### config.mk
export PLATFORM = asap7
export DESIGN_NAME = pc_sequencer
export DESIGN_NICKNAME = d
export VERILOG_FILES = /design/src/rtl/pc_sequencer.sv
export SDC_FILE = /design/constraint.sdc
export NUM_CORES = 1
export LEC_CHECK = 0
export ABC_AREA = 1
export BUFFER_PORTS_ARGS = -buffer_cell BUFx2_ASAP7_75t_R
export CAP_MARGIN = 20
export CORE_MARGIN = 2.5
export CORE_UTILIZATION = 50
export CORNER = TC
export DETAILED_ROUTE_END_ITERATION = 8
export PLACE_DENSITY = 0.8
export REMOVE_ABC_BUFFERS = 1
export SLEW_MARGIN = 40
export SYNTH_ARGS = -nofsm -noshare
export SYNTH_HDL_FRONTEND = slang
export SYNTH_SLANG_ARGS = --single-unit
### constraint.sdc
# times in ps, capacitances in fF
create_clock -name clk -period 500 [get_ports clk]
set_input_delay 25 -clock clk [delete_from_list [all_inputs] [get_ports clk]]
set_output_delay 25 -clock clk [all_outputs]
set_load 1 [all_outputs]
### src/rtl/pc_sequencer.sv
// Fetch-stage program-counter sequencer: sequential advance, branch/jump redirect,
// stall hold and post-redirect flush. Define PC_SEQ_PERF_COUNTERS_EN to add perf counters.
module pc_sequencer #(
  parameter logic [31:0] RESET_PC     = 32'h0000_0000,
  parameter logic [31:0] PC_MASK      = 32'h0000_FFFF,
  parameter int          FLUSH_CYCLES = 1
) (
  input  logic        clk,
  input  logic        reset,
  input  logic        stall,
  input  logic        fetch_ready,
  input  logic        branch_taken,
  input  logic [31:0] branch_pc,
  input  logic [31:0] branch_offset,
  input  logic        jump_valid,
  input  logic [31:0] jump_target,
`ifdef PC_SEQ_PERF_COUNTERS_EN
  output logic [31:0] redirect_count,
  output logic [31:0] stall_count,
`endif
  output logic [31:0] pc,
  output logic        fetch_valid,
  output logic        flush
);

  typedef enum logic [1:0] {
    ST_BOOT  = 2'd0,
    ST_RUN   = 2'd1,
    ST_FLUSH = 2'd2
  } state_t;

  localparam logic [1:0] FLUSH_LOAD = 2'(FLUSH_CYCLES);

  state_t      state_reg, state_next;
  logic [31:0] pc_reg, pc_next;
  logic        fetch_valid_reg, fetch_valid_next;
  logic        flush_reg, flush_next;
  logic [1:0]  flush_cnt_reg, flush_cnt_next;

  logic [31:0] branch_target;
  logic [31:0] jump_target_masked;
  logic [31:0] seq_pc;
  logic [31:0] redirect_pc;
  logic        redirect;
  logic        handshake;
  logic        advance;

  // Offset is a byte offset; the logical shift converts it to words and the
  // mask discards the high bits a negative offset leaves behind.
  always_comb begin
    branch_target      = (branch_pc + (branch_offset >> 2)) & PC_MASK;
    jump_target_masked = jump_target & PC_MASK;
    seq_pc             = (pc_reg + 32'd1) & PC_MASK;
    redirect           = branch_taken | jump_valid;
    redirect_pc        = branch_taken ? branch_target : jump_target_masked;
    handshake          = fetch_valid_reg & fetch_ready & ~stall;
    advance            = (state_reg == ST_RUN) & handshake;
  end

  always_comb begin
    state_next     = state_reg;
    pc_next        = pc_reg;
    flush_cnt_next = flush_cnt_reg;
    case (state_reg)
      ST_BOOT: begin
        state_next = ST_RUN;
      end
      ST_RUN: begin
        if (redirect) begin
          state_next     = ST_FLUSH;
          pc_next        = redirect_pc;
          flush_cnt_next = FLUSH_LOAD;
        end else if (advance) begin
          pc_next = seq_pc;
        end
      end
      ST_FLUSH: begin
        // A new redirect restarts the bubble count; stall/ready are ignored here.
        if (redirect) begin
          pc_next        = redirect_pc;
          flush_cnt_next = FLUSH_LOAD;
        end else if (flush_cnt_reg <= 2'd1) begin
          state_next     = ST_RUN;
          flush_cnt_next = 2'd0;
        end else begin
          flush_cnt_next = flush_cnt_reg - 2'd1;
        end
      end
      default: begin
        state_next = ST_BOOT;
      end
    endcase
    fetch_valid_next = (state_next == ST_RUN);
    flush_next       = (state_next == ST_FLUSH);
  end

  always_ff @(posedge clk) begin
    if (reset) begin
      state_reg       <= ST_BOOT;
      pc_reg          <= RESET_PC;
      fetch_valid_reg <= 1'b0;
      flush_reg       <= 1'b0;
      flush_cnt_reg   <= 2'd0;
    end else begin
      state_reg       <= state_next;
      pc_reg          <= pc_next;
      fetch_valid_reg <= fetch_valid_next;
      flush_reg       <= flush_next;
      flush_cnt_reg   <= flush_cnt_next;
    end
  end

  assign pc          = pc_reg;
  assign fetch_valid = fetch_valid_reg;
  assign flush       = flush_reg;

`ifdef PC_SEQ_PERF_COUNTERS_EN
  logic [31:0] redirect_count_reg;
  logic [31:0] stall_count_reg;
  logic        redirect_event;
  logic        stall_event;

  always_comb begin
    redirect_event = redirect & (state_reg != ST_BOOT);
    stall_event    = (state_reg == ST_RUN) & fetch_valid_reg & ~handshake;
  end

  // Both counters saturate rather than wrap.
  always_ff @(posedge clk) begin
    if (reset) begin
      redirect_count_reg <= 32'd0;
      stall_count_reg    <= 32'd0;
    end else begin
      if (redirect_event && (redirect_count_reg != 32'hFFFF_FFFF))
        redirect_count_reg <= redirect_count_reg + 32'd1;
      if (stall_event && (stall_count_reg != 32'hFFFF_FFFF))
        stall_count_reg <= stall_count_reg + 32'd1;
    end
  end

  assign redirect_count = redirect_count_reg;
  assign stall_count    = stall_count_reg;
`endif

endmodule

### Word level (Yosys, flattened, before mapping)

Cells that the tools add are included.
Widths: inputs -> output; s select.

* bits in registers: 38
* ROM bits: 0
* input bits: 102
* output and inout bits: 34
* memories kept: 0
* bits in latches: 0
* logic and storage cells: 38
* bits in writable memories: 0

* bitwise gates (word level): 5
* reductions and logical operators: 4
* multiply operators: 0
* equality and inequality tests: 7
* divide/modulo/power cells: 0
* magnitude comparators: 1
* multiplexer cells: 13
* shift-type cells: 0
* add/subtract/negate cells: 3

Operators with widths (number)
* $mux 32: 3
* $pmux 32 s2: 1
* $add 16x1->16 const B: 1
* $add 16x16->16: 1
* $mux 16: 1
* $mux 2: 6
* $pmux 2 s3: 1
* $eq 2x1->1 const B: 2
* $eq 2x2->1 const B: 2
* $ne 2x2->1 const B: 2
* $pmux 2 s2: 1
* $and 1x1->1: 3
* $ne 3x3->1 const B: 1
* $reduce_and 3->1: 1
* $le 2x1->1 const B: 1
* $logic_not 2->1: 1
* $reduce_and 2->1: 1
* $reduce_bool 2->1: 1
* $sub 2x1->2 const B: 1
* $not 1->1: 1
* $or 1x1->1: 1

### Logic depth before layout (Yosys ltp)

Gate-level depths: netlist (run 1).

* depth in word-level cells: 6
* depth in mapped cells: 11

### Least setup slack after synthesis (run 1)

OpenSTA, ideal clock, no wires.

* kind: flip-flop to flip-flop
* start: register pc_reg[3], in the netlist pc[3]
* end: register pc_reg[13], in the netlist pc[13]
* clock period less this slack: 264.4 ps
* buffers on the path: 0
* stages on the path, launching flop included: 9
* setup slack: 235.6 ps
* required time: 479.4 ps
* data arrival time: 243.8 ps
* cells stage by stage: DFFHQNx1 OR4x1 NOR2x2 NAND2x2 NOR2x1 NAND2x1 XOR2x2 AOI21x1 AOI21x1

* word-level cells in the longest chain between the ends: 4

RTL lines
* start: declaration: RTL line 35 `logic [31:0] pc_reg, pc_next;`
* start signal: assignment: RTL line 106 `pc_reg <= pc_next;`
* $add 16x1->16: RTL line 53 `seq_pc = (pc_reg + 32'd1) & PC_MASK;`
* $mux 32: RTL line 73 `end else if (advance) begin`
* $mux 32: RTL line 69 `if (redirect) begin`
* $pmux 32 s2: RTL line 64 `case (state_reg)`

Every way passes these cells. The select of a mux whose other input is x is not followed.
A chain may end at the register's enable or synchronous reset.

### Worst setup path after layout (run 1)

* start: register state_reg[0]
* end: register flush_cnt_reg[0]

* word-level cells in the longest chain between the ends: 3
* elaborated cells on any way between the ends: 6
* those cells by class: 3 x eq/ne; 1 x mux; 2 x reduce/logical

RTL lines
* start: declaration: RTL line 34 `state_t state_reg, state_next;`
* start signal: assignment: RTL line 105 `state_reg <= state_next;`
* $eq 2x1->1 / $eq 2x2->1 (equally long branches): RTL line 64
* $ne 2x2->1 (no line) / $reduce_bool 2->1 (equally long branches)
* $reduce_and 2->1 (no line)
* end signal: assignment: RTL line 109 `flush_cnt_reg <= flush_cnt_next;`
* end: declaration: RTL line 38 `logic [1:0] flush_cnt_reg, flush_cnt_next;`

Several ways; a longest one is shown, not always the timed one.

==> results of run 1 <==
==> synthesized netlist by cell type (all sizes together) <==
library cell and number:
NAND2 52, INV 45, NOR2 37, OAI21 33, AOI21 32, OA21 31
AO21 27, BUF 25, XOR2 22, DFFHQN 20, AND2 13, XNOR2 13
AND3 7, OR3 6, OR2 3, AND4 2, AOI221 2, NAND3 2
AO221 1, AOI211 1, FA 1, MAJ 1, OA211 1, OR4 1
TIELO 1
==> layout make-up <==
| class | count | share of cell area [%] |
|---|---|---|
| inverters | 45 | 4.42 |
| multi-input cells | 288 | 66.2 |
| clock inverters | 1 | 0.154 |
| clock buffers | 3 | 0.461 |
| tie cells | 16 | 1.47 |
| repair buffers | 71 | 10.9 |
| well taps | 66 | 4.05 |
| flip-flops and latches | 20 | 12.3 |
==> per-stage QoR <==
stage	setup WS, ps	utilization, %	total power [mW]
after floorplan	217	-	0.150
after global placement	152	58.4	0.175
after detailed placement	150	58.4	0.176
after CTS	192	58.7	0.198
after global routing	178	58.7	0.205
final	191	58.7	0.197
==> placed cells by master (no fill, tap or decap), drive strengths merged, types with 2 or more instances in the layout <==
cell type / count
OA21: 31
OR3: 6
NAND3: 2
OAI21: 33
AND4: 2
TIELO: 16
XOR2: 22
AOI21: 32
AOI221: 2
NAND2: 52
XNOR2: 13
AND2: 13
NOR2: 37
OR2: 3
AO21: 27
INV: 46
BUF: 74
DFFHQN: 20
AND3: 7
==> routing by layer <==
metal	vias to the layer above	share of wire (%)
M7	-	0
M2	1558	34
M6	0	0
M1	1330	-
M5	0	11
M4	58	12
M3	154	43
==> cells by family (layout without fill, tap and decap cells) <==
family	count (synthesis)	after routing	share of synthesized area, %
AOI/OAI and AO/OA	128	128	33.6
and+or+nand+nor	123	123	27.7
buffers and inverters	70	120	10.2
xor gates and xnor gates	35	35	13.6
DFF	20	20	14.0
adders and majority gates	2	2	0.807
other	1	16	0.105
==> worst min path at each step <==
stage,from,depth (start not counted),to,slack (ps)
2_1_floorplan,reset,1,pc[15],20
3_3_place_gp,reset,2,pc[15],62
3_5_place_dp,reset,2,pc[15],62
4_1_cts,reset,2,pc[6],2
5_1_grt,reset,2,pc[6],1
6_report,reset,2,pc[6],2
==> power groups by stage <==
| stage | Sequential, mW | Clock, mW | Combinational (mW) |
|---|---|---|---|
| floorplan | 0.0623 | 0 | 0.0875 |
| global placement | 0.0628 | 0 | 0.112 |
| detailed placement | 0.0629 | 0 | 0.114 |
| CTS | 0.0607 | 0.0234 | 0.114 |
| global route | 0.0613 | 0.0247 | 0.119 |
| finish | 0.0607 | 0.0231 | 0.113 |
==> flow_metrics.py, run 1 <==
metrics = {
    "synth": {
        "synth_warnings": 1,
        "yosysTopAreaCellShare_pct": 14.0,
        "avgSynthCellArea_um2": 0.110,
        "syn_area_um2": 41.6,
        "synthCells": 379,
        "synth-seq-cells": 20,
        "synth.area.top_cells": "DFFHQNx1, NAND2x1, OAI21x1",
        "yosysTopAreaCell": "DFFHQNx1",
        "ys_seq_area_share_pct": 14.0,
        "synth_cell_types": 34,
    },
    "die": {
        "dieHeight_um": 14.1,
        "core_area_um2": 80.8,
        "die-area_um2": 199,
        "initial_core_util_pct": 51.4,
        "ios": 136,
        "rows": 33,
        "die_w_um": 14.1,
    },
    "sta": {
        "timing.hold.ws_ps": 2.34,
        "fmax_mhz": 3230,
        "period_minus_slack_ps": 309,
        "max-slew-margin-rel_pct": 65.0,
        "setup-tns-final_ps": 0,
        "worstMarginPinSlew_ps": 112,
        "fin_crit_sh_pct": 61.8,
        "setup_violations": 0,
        "rsz0062_at_grt": "false",
        "hold_viol": 0,
        "maxSlewViolCount": 0,
        "fin_skew_ps": 4.44,
    },
    "global_routing": {
        "grt_start_max_net_pins": 25,
        "use_m3_pct": 10.2,
        "grt_use_total_pct": 5.46,
        "grt_overflow_total": 0,
        "top_usage_layer": "M2",
        "grt_pass1_wl_mm": 1.44,
        "gr-usage-m4_pct": 2.61,
        "first_global_vias": 3166,
        "use_m2_pct": 10.3,
    },
    "layout": {
        "final_nets": 548,
        "syn2layout_area_growth_pct": 14.2,
        "drive_gt1_share_pct": 39.2,
        "final_area_um2": 47.5,
        "regArea_um2": 5.83,
        "n_fill_cell": 485,
        "largest_reg_flops": 16,
        "antennaDiodeCount": 0,
        "fin_cells": 510,
        "multiInputGateArea_um2": 31.4,
    },
    "power_and_ir_drop": {
        "pwr_density_cell_nw_per_um2": 4140,
        "ir_drop_mv": 1.03,
        "swShare_pct": 41.7,
        "p_int_mw": 0.115,
        "pwr-share-seq_pct": 30.9,
        "p_leak_nw": 35.5,
        "clock_power_share_pct": 11.7,
        "comb_power_share_pct": 57.4,
        "p_sw_mw": 0.0820,
    },
    "critical_path": {
        "cp_top_family": "simple AND/OR/NAND/NOR gates",
        "crit_end": "flush_cnt_reg[0]",
        "start_kind": "flip-flop",
        "r2r_cells": 9,
        "r2r-start": "state_reg[0]",
        "path_buf_inv": 3,
        "worstReg2RegEnd": "flush_cnt_reg[0]",
        "crit_start": "state_reg[0]",
        "cp_cell_sequence": "INVx3 > NOR2x2 > NOR2x2 > INVx2 > AND2x2 > OA21x2 > INVx1 > NOR2x1 > OA21x2",
        "worst_setup_path_end_kind": "flip-flop",
        "crit_required_ps": 542,
        "path_depth": 9,
        "max_stage_delay_ps": 71,
        "critPathMaxFanout": 20,
        "arrival_ps": 351,
        "r2r_slack_ps": 191,
        "critPathKind": "reg2reg",
        "crit_slowest_cell": "DFFHQNx1",
    },
    "detailed_routing": {
        "ant_nets": 0,
        "wirelength_um": 889,
        "wl_m4_um": 106,
        "routedWlPerCell_um": 1.74,
        "firstDrtPassIters": 4,
        "drt_iter0_drc": 73,
        "m3_length_um": 386,
        "drc": 0,
        "vias": 3100,
        "drt-m2-wl_um": 298,
        "via_per_inst": 6.08,
    },
    "clock_tree": {
        "clockBufferDepth": 2,
        "ctsResizeCount": 0,
        "ctsHoldBuffers": 0,
        "cts_tree": "built",
        "cts_root_buf": "BUFx2",
        "cts_buffers": 3,
        "clkSinkCount": 20,
        "postCtsSetupRepairBufs": 0,
        "clock_latency_ps": 49,
        "path_clk_slew_ps": 38,
        "htreeDepth": 1,
    },
    "flow_run": {
        "cap_violations": 0,
    },
    "placed_design": {
        "dp_cells": 506,
        "place_area_um2": 47.2,
        "dp_hpwl_um": 811,
        "gp_congestion": 0.536,
        "port_buffers": 71,
    },
    "outcome": {
        "outcome": "finished clean",
    },
    "min_path": {
        "hp-class": "in2reg",
    },
}
No activity file was read; power rests on OpenSTA's default activity.
==> inputs of run 2 (changes only) <==
--- a/config.mk
+++ b/config.mk
@@ -5,14 +5,14 @@
 export SDC_FILE = /design/constraint.sdc
 export NUM_CORES = 1
 export LEC_CHECK = 0
-export ABC_AREA = 1
+export ABC_AREA = 0
 export BUFFER_PORTS_ARGS = -buffer_cell BUFx2_ASAP7_75t_R
 export CAP_MARGIN = 20
 export CORE_MARGIN = 2.5
-export CORE_UTILIZATION = 50
+export CORE_UTILIZATION = 43
 export CORNER = TC
 export DETAILED_ROUTE_END_ITERATION = 8
-export PLACE_DENSITY = 0.8
+export PLACE_DENSITY = 0.76
 export REMOVE_ABC_BUFFERS = 1
 export SLEW_MARGIN = 40
 export SYNTH_ARGS = -nofsm -noshare
==> constraint.sdc (replaced) <==
# times in ps, capacitances in fF
create_clock -name clk -period 260 [get_ports clk]
set_input_delay 13 -clock clk [delete_from_list [all_inputs] [get_ports clk]]
set_output_delay 13 -clock clk [all_outputs]
set_load 1 [all_outputs]
==> flow_metrics.py, run 2 <==
metrics = {
    "outcome": {
        "outcome": "complete, but fails checks",
        "violations": "negative setup slack",
    },
    "sta": {
        "fin_crit_sh_pct": 143,
        "maxSlewViolCount": 0,
        "setup_ws_ps": -112,
        "setup_violations": 9,
        "timing.hold.ws_ps": 2.58,
        "worstMarginPinSlew_ps": 78.1,
        "period_minus_slack_ps": 372,
        "hold_viol": 0,
        "setup-tns-final_ps": -553,
        "fmax_mhz": 2690,
        "max-slew-margin-rel_pct": 75.6,
        "fin_skew_ps": 4.41,
        "rsz0062_at_grt": "true",
    },
    "min_path": {
        "min_to": "state_reg[0]",
        "hp-class": "in2reg",
        "worstHoldStart": "jump_valid",
        "whs_path_depth": 4,
    },
    "critical_path": {
        "r2r_cells": 9,
        "worst_setup_path_end_kind": "flip-flop",
        "start_kind": "flip-flop",
        "worstReg2RegEnd": "pc[15]",
        "crit_required_ps": 307,
        "critPathKind": "reg2reg",
        "r2r-start": "pc[2]",
        "arrival_ps": 419,
        "r2r_slack_ps": -112,
        "critPathMaxFanout": 2,
    },
    "flow_run": {
        "cap_violations": 0,
    },
    "die": {
        "ios": 136,
        "core_area_um2": 76.5,
        "initial_core_util_pct": 44.6,
        "dieHeight_um": 13.9,
        "rows": 32,
        "die_w_um": 13.9,
        "die-area_um2": 194,
    },
    "synth": {
        "yosysTopAreaCellShare_pct": 17.1,
        "synth-seq-cells": 20,
        "synth_fa_ha_area_share_pct": 6.36,
        "synth-compound-area-share_pct": 30.5,
        "synth_common_cells": "AO21x1, INVx1, BUFx2, AND2x2",
        "synth_warnings": 1,
        "synthSimpleGateAreaFrac_pct": 22.5,
        "synthFlopType": "DFFHQNx1",
        "ys_seq_area_share_pct": 17.1,
        "syn_area_um2": 34.1,
        "yosysTopAreaCell": "DFFHQNx1",
        "synth_cell_types": 31,
        "avgSynthCellArea_um2": 0.110,
        "synthCells": 310,
        "async_reset_ff_share_pct": 0,
        "synth_xor_area_share_pct": 12.7,
        "synth.area.top_cells": "DFFHQNx1, AO21x1, XOR2x2",
        "synth_comb_area_leader": "compound AO/OA/AOI/OAI gates",
    },
    "placed_design": {
        "place_ws_ps": -122,
        "dp_hpwl_um": 790,
        "gp_congestion": 0.565,
        "port_buffers": 71,
    },
    "power_and_ir_drop": {
        "power_mw": 0.381,
        "p_leak_nw": 42.3,
        "ir_drop_mv": 2.07,
        "pwr_density_cell_nw_per_um2": 8130,
    },
    "clock_tree": {
        "htreeDepth": 1,
        "path_clk_slew_ps": 38,
        "clock_latency_ps": 49,
        "cts_root_buf": "BUFx2",
        "cts_buffers": 3,
        "clkSinkCount": 20,
        "cts_tree": "built",
        "clockBufferDepth": 2,
    },
    "layout": {
        "antennaDiodeCount": 0,
        "largest_reg_flops": 16,
        "mostFrequentLayoutCells": "BUFx2, BUFx3, AO21x1, INVx1, AND2x2",
        "syn2layout_area_growth_pct": 37.2,
        "post-route-util_pct": 61.2,
        "final_nets": 551,
        "layout_commonest_cell": "BUFx2",
        "drive_gt1_share_pct": 59.3,
    },
    "detailed_routing": {
        "vias": 3142,
        "m3_length_um": 410,
        "via_per_inst": 6.15,
        "drt-m2-wl_um": 288,
        "drc": 0,
        "routedWlPerCell_um": 1.74,
        "firstDrtPassIters": 4,
        "wirelength_um": 890,
        "ant_nets": 0,
        "wl_m4_um": 123,
        "drt_iter0_drc": 68,
    },
    "global_routing": {
        "first_global_vias": 3041,
        "grt_use_total_pct": 5.44,
        "grt_start_max_net_pins": 22,
        "grt_overflow_total": 0,
        "grt_pass1_wl_mm": 1.40,
    },
}
==> run 2: cell count changes after synthesis, moves of 12 or more <==
cell / change
OA211x2: +12
AND2x2: +12
MAJx2: +14
NOR2x1: -23
NAND2x1: -37
AOI21x1: -27
OAI21x1: -27
==> run 2: cell families (layout without fill, tap and decap cells) <==
| group | count (synthesis) | count (layout) |
|---|---|---|
| AO/OA/AOI/OAI | 96 | 96 |
| XOR/XNOR | 27 | 27 |
| adder cells (fa/ha/maj) | 16 | 16 |
| buffers and inverters | 65 | 187 |
| flip-flops | 20 | 20 |
| other | 1 | 16 |
| AND/OR/NAND/NOR | 85 | 85 |
==> run 2: power by group <==
part           internal, mW  total, mW  switching, mW
logic                 0.131      0.224         0.0925
clock network        0.0136     0.0440         0.0304
registers             0.106      0.113        0.00718
total                 0.251      0.381          0.130
==> run 2: how the worst max path moves through the flow <==
stage	cells after the start	slack [ps]	start	to
floorplan	9	-147	pc[1]	pc[15]
global placement	9	-119	pc[3]	pc[15]
detailed placement	9	-122	pc[3]	pc[15]
CTS	9	-112	pc[3]	pc[15]
global route	9	-119	pc[2]	pc[15]
finish	9	-112	pc[2]	pc[15]
==> run 2: worst max-delay path, stage by stage (launching register included) <==
cell and delay [ps]:
DFFHQNx1 60, OR4x1 45, OR4x1 41, OR2x2 27, OR5x1 42, OR2x2 28, OR3x1 32, OR3x1 29
OA211x2 35, OA211x2 31
==> run 2: what timing repair did <==
action / in CTS / in global routing
cloned: 0 / 0
pin swaps: 19 / 11
setup buffers: 6 / 5
gates resized for setup: 5 / 2
hold endpoints to repair: 6 / 0
endpoints found under the setup margin: 8 / 12
hold buffers: 2 / 0
==> run 2: final cells by class <==
class                      instances  area, µm²
tap                               64       1.87
multi-input combinational        224       24.7
inverter                          37       1.66
timing repair buffer             146       11.8
tie                               16      0.700
clock inverter                     1     0.0729
clock buffer                       3      0.219
sequential                        20       5.83
fill                             437       29.7
==> run 2: metal layers <==
layer	vias up	global-route usage (%)	share of wire, %
M1	1309	-	-
M2	1578	9.95	32
M3	200	11.0	46
M4	53	2.87	14
M5	2	2.78	7.5
M6	0	0	0
M7	-	0	0
==> run 2: through the flow <==
step | std cells | area, µm²
3_3_place_gp | 496 | 45.5
3_5_place_dp | 496 | 45.5
4_1_cts | 508 | 46.6
6_report | 511 | 46.9
5_1_grt | 511 | 46.9
2_1_floorplan | 297 | 32.8
==> inputs of run 3 (changes only) <==
--- a/config.mk
+++ b/config.mk
@@ -5,14 +5,14 @@
 export SDC_FILE = /design/constraint.sdc
 export NUM_CORES = 1
 export LEC_CHECK = 0
-export ABC_AREA = 0
+export ABC_AREA = 1
 export BUFFER_PORTS_ARGS = -buffer_cell BUFx2_ASAP7_75t_R
 export CAP_MARGIN = 20
 export CORE_MARGIN = 2.5
-export CORE_UTILIZATION = 43
+export CORE_UTILIZATION = 46
 export CORNER = TC
 export DETAILED_ROUTE_END_ITERATION = 8
-export PLACE_DENSITY = 0.76
+export PLACE_DENSITY = 0.78
 export REMOVE_ABC_BUFFERS = 1
 export SLEW_MARGIN = 40
 export SYNTH_ARGS = -nofsm -noshare
==> flow_metrics.py, run 3 (synthesis results as in run 1) <==
metrics = {
    "critical_path": {
        "start_kind": "flip-flop",
        "crit_required_ps": 297,
        "worst_setup_path_end_kind": "flip-flop",
        "critPathMaxFanout": 8,
        "arrival_ps": 295,
        "max_stage_delay_ps": 68,
        "critPathKind": "reg2reg",
        "timing.critical_path.mode_cell": "BUFx6f",
        "crit_slowest_cell": "DFFHQNx1",
        "r2r_slack_ps": 2,
        "cp_cell_sequence": "INVx3 > BUFx6f > NAND2x1 > NAND2x2 > OA21x2 > BUFx6f > AND2x2 > AO21x1 > AOI221x1",
    },
    "sta": {
        "rsz0062_at_grt": "true",
        "max-slew-margin-rel_pct": 78.4,
        "setup-tns-final_ps": 0,
        "fin_crit_sh_pct": 99.3,
        "hold_viol": 0,
        "fin_skew_ps": 5.10,
        "maxSlewViolCount": 0,
        "worstMarginPinSlew_ps": 69.0,
        "fmax_mhz": 3870,
        "period_minus_slack_ps": 258,
        "setup_violations": 0,
        "timing.hold.ws_ps": 1.31,
    },
    "clock_tree": {
        "htreeDepth": 1,
        "path_clk_slew_ps": 38,
        "clkSinkCount": 20,
        "cts_root_buf": "BUFx2",
        "clockBufferDepth": 2,
        "cts_tree": "built",
        "cts_buffers": 3,
        "clock_latency_ps": 48,
    },
    "detailed_routing": {
        "wirelength_um": 927,
        "drt_iter0_drc": 57,
        "via_per_inst": 5.94,
        "firstDrtPassIters": 4,
        "drc": 0,
        "routedWlPerCell_um": 1.69,
        "vias": 3259,
        "ant_nets": 0,
    },
    "layout": {
        "final_area_um2": 51.0,
        "layout_commonest_cell": "BUFx2",
        "drive_gt1_share_pct": 44.5,
        "syn2layout_area_growth_pct": 22.8,
        "largest_reg_flops": 16,
        "final_nets": 585,
        "n_fill_cell": 512,
        "mostFrequentLayoutCells": "BUFx2, NAND2x1, INVx1, OAI21x1",
        "post-route-util_pct": 58.8,
        "antennaDiodeCount": 0,
    },
    "placed_design": {
        "port_buffers": 71,
        "gp_congestion": 0.541,
        "dp_hpwl_um": 841,
        "place_area_um2": 49.2,
    },
    "die": {
        "core_area_um2": 86.8,
        "initial_core_util_pct": 47.9,
        "die-area_um2": 210,
        "rows": 34,
        "dieHeight_um": 14.5,
        "ios": 136,
        "die_w_um": 14.5,
    },
    "power_and_ir_drop": {
        "p_leak_nw": 40.8,
        "pwr_density_cell_nw_per_um2": 7910,
        "power_mw": 0.404,
        "ir_drop_mv": 2.28,
    },
    "global_routing": {
        "grt_start_max_net_pins": 23,
        "first_global_vias": 3301,
        "grt_pass1_wl_mm": 1.51,
        "grt_overflow_total": 0,
        "grt_use_total_pct": 5.36,
    },
    "min_path": {
        "hp-class": "in2reg",
    },
    "outcome": {
        "outcome": "finished clean",
    },
    "flow_run": {
        "cap_violations": 0,
    },
}
run 3: timing repair:
item / CTS / global route
hold endpoints to repair: 11 / 0
resized for setup: 1 / 6
pin swaps: 4 / 4
hold buffers: 9 / 0
setup buffers: 2 / 4
gates cloned: 0 / 0
setup endpoints to repair: 4 / 6
run 3: per-stage QoR:
step | setup slack [ps] | std cells
finish | 1.80 | 549
CTS | -0.295 | 545
detailed placement | -2.19 | 530
floorplan | -22.6 | 369
global route | -1.87 | 549
global placement | 0.659 | 530
run 3: worst paths after layout:
check / to / cells after the start / startpoint
max: pc[4] / 9 / state_reg[0]
max reg2reg: pc[4] / 9 / state_reg[0]
min reg2reg: flush_cnt_reg[1] / 2 / flush_cnt_reg[1]
min: pc[0] / 4 / jump_target[0]
run 3: power by group:
group	internal, mW	total (mW)	switching (mW)
clock network	0.0190	0.0487	0.0298
registers	0.107	0.115	0.00803
logic	0.117	0.240	0.124
total	0.242	0.404	0.162
run 3: cell type report:
class / instances / area [µm²] / share of cell area, %
sequential: 20 / 5.83 / 11.4
inverter: 45 / 2.14 / 4.20
tap: 68 / 1.98 / 3.89
multi-input combinational: 288 / 31.6 / 61.9
clock buffer: 4 / 0.335 / 0.657
timing repair buffer: 108 / 8.46 / 16.6
tie: 16 / 0.700 / 1.37
run 3: worst max-delay path: cells and delay by family, from the launching register on:
| kind | cells | cell delay (ps) |
|---|---|---|
| flops | 1 | 68 |
| compound gates | 3 | 66 |
| buf+inv | 3 | 59 |
| simple gates | 3 | 51 |
run 3: metal layers:
metal	routed length, µm	share of wire [%]	vias to the layer above	track usage [%]
M2	330	36	1658	10.5
M3	415	45	142	10.2
M1	-	-	1404	-
M4	89	9.6	55	2.24
M6	0	0	0	0
M7	0	0	-	0
M5	91	9.8	0	3.43
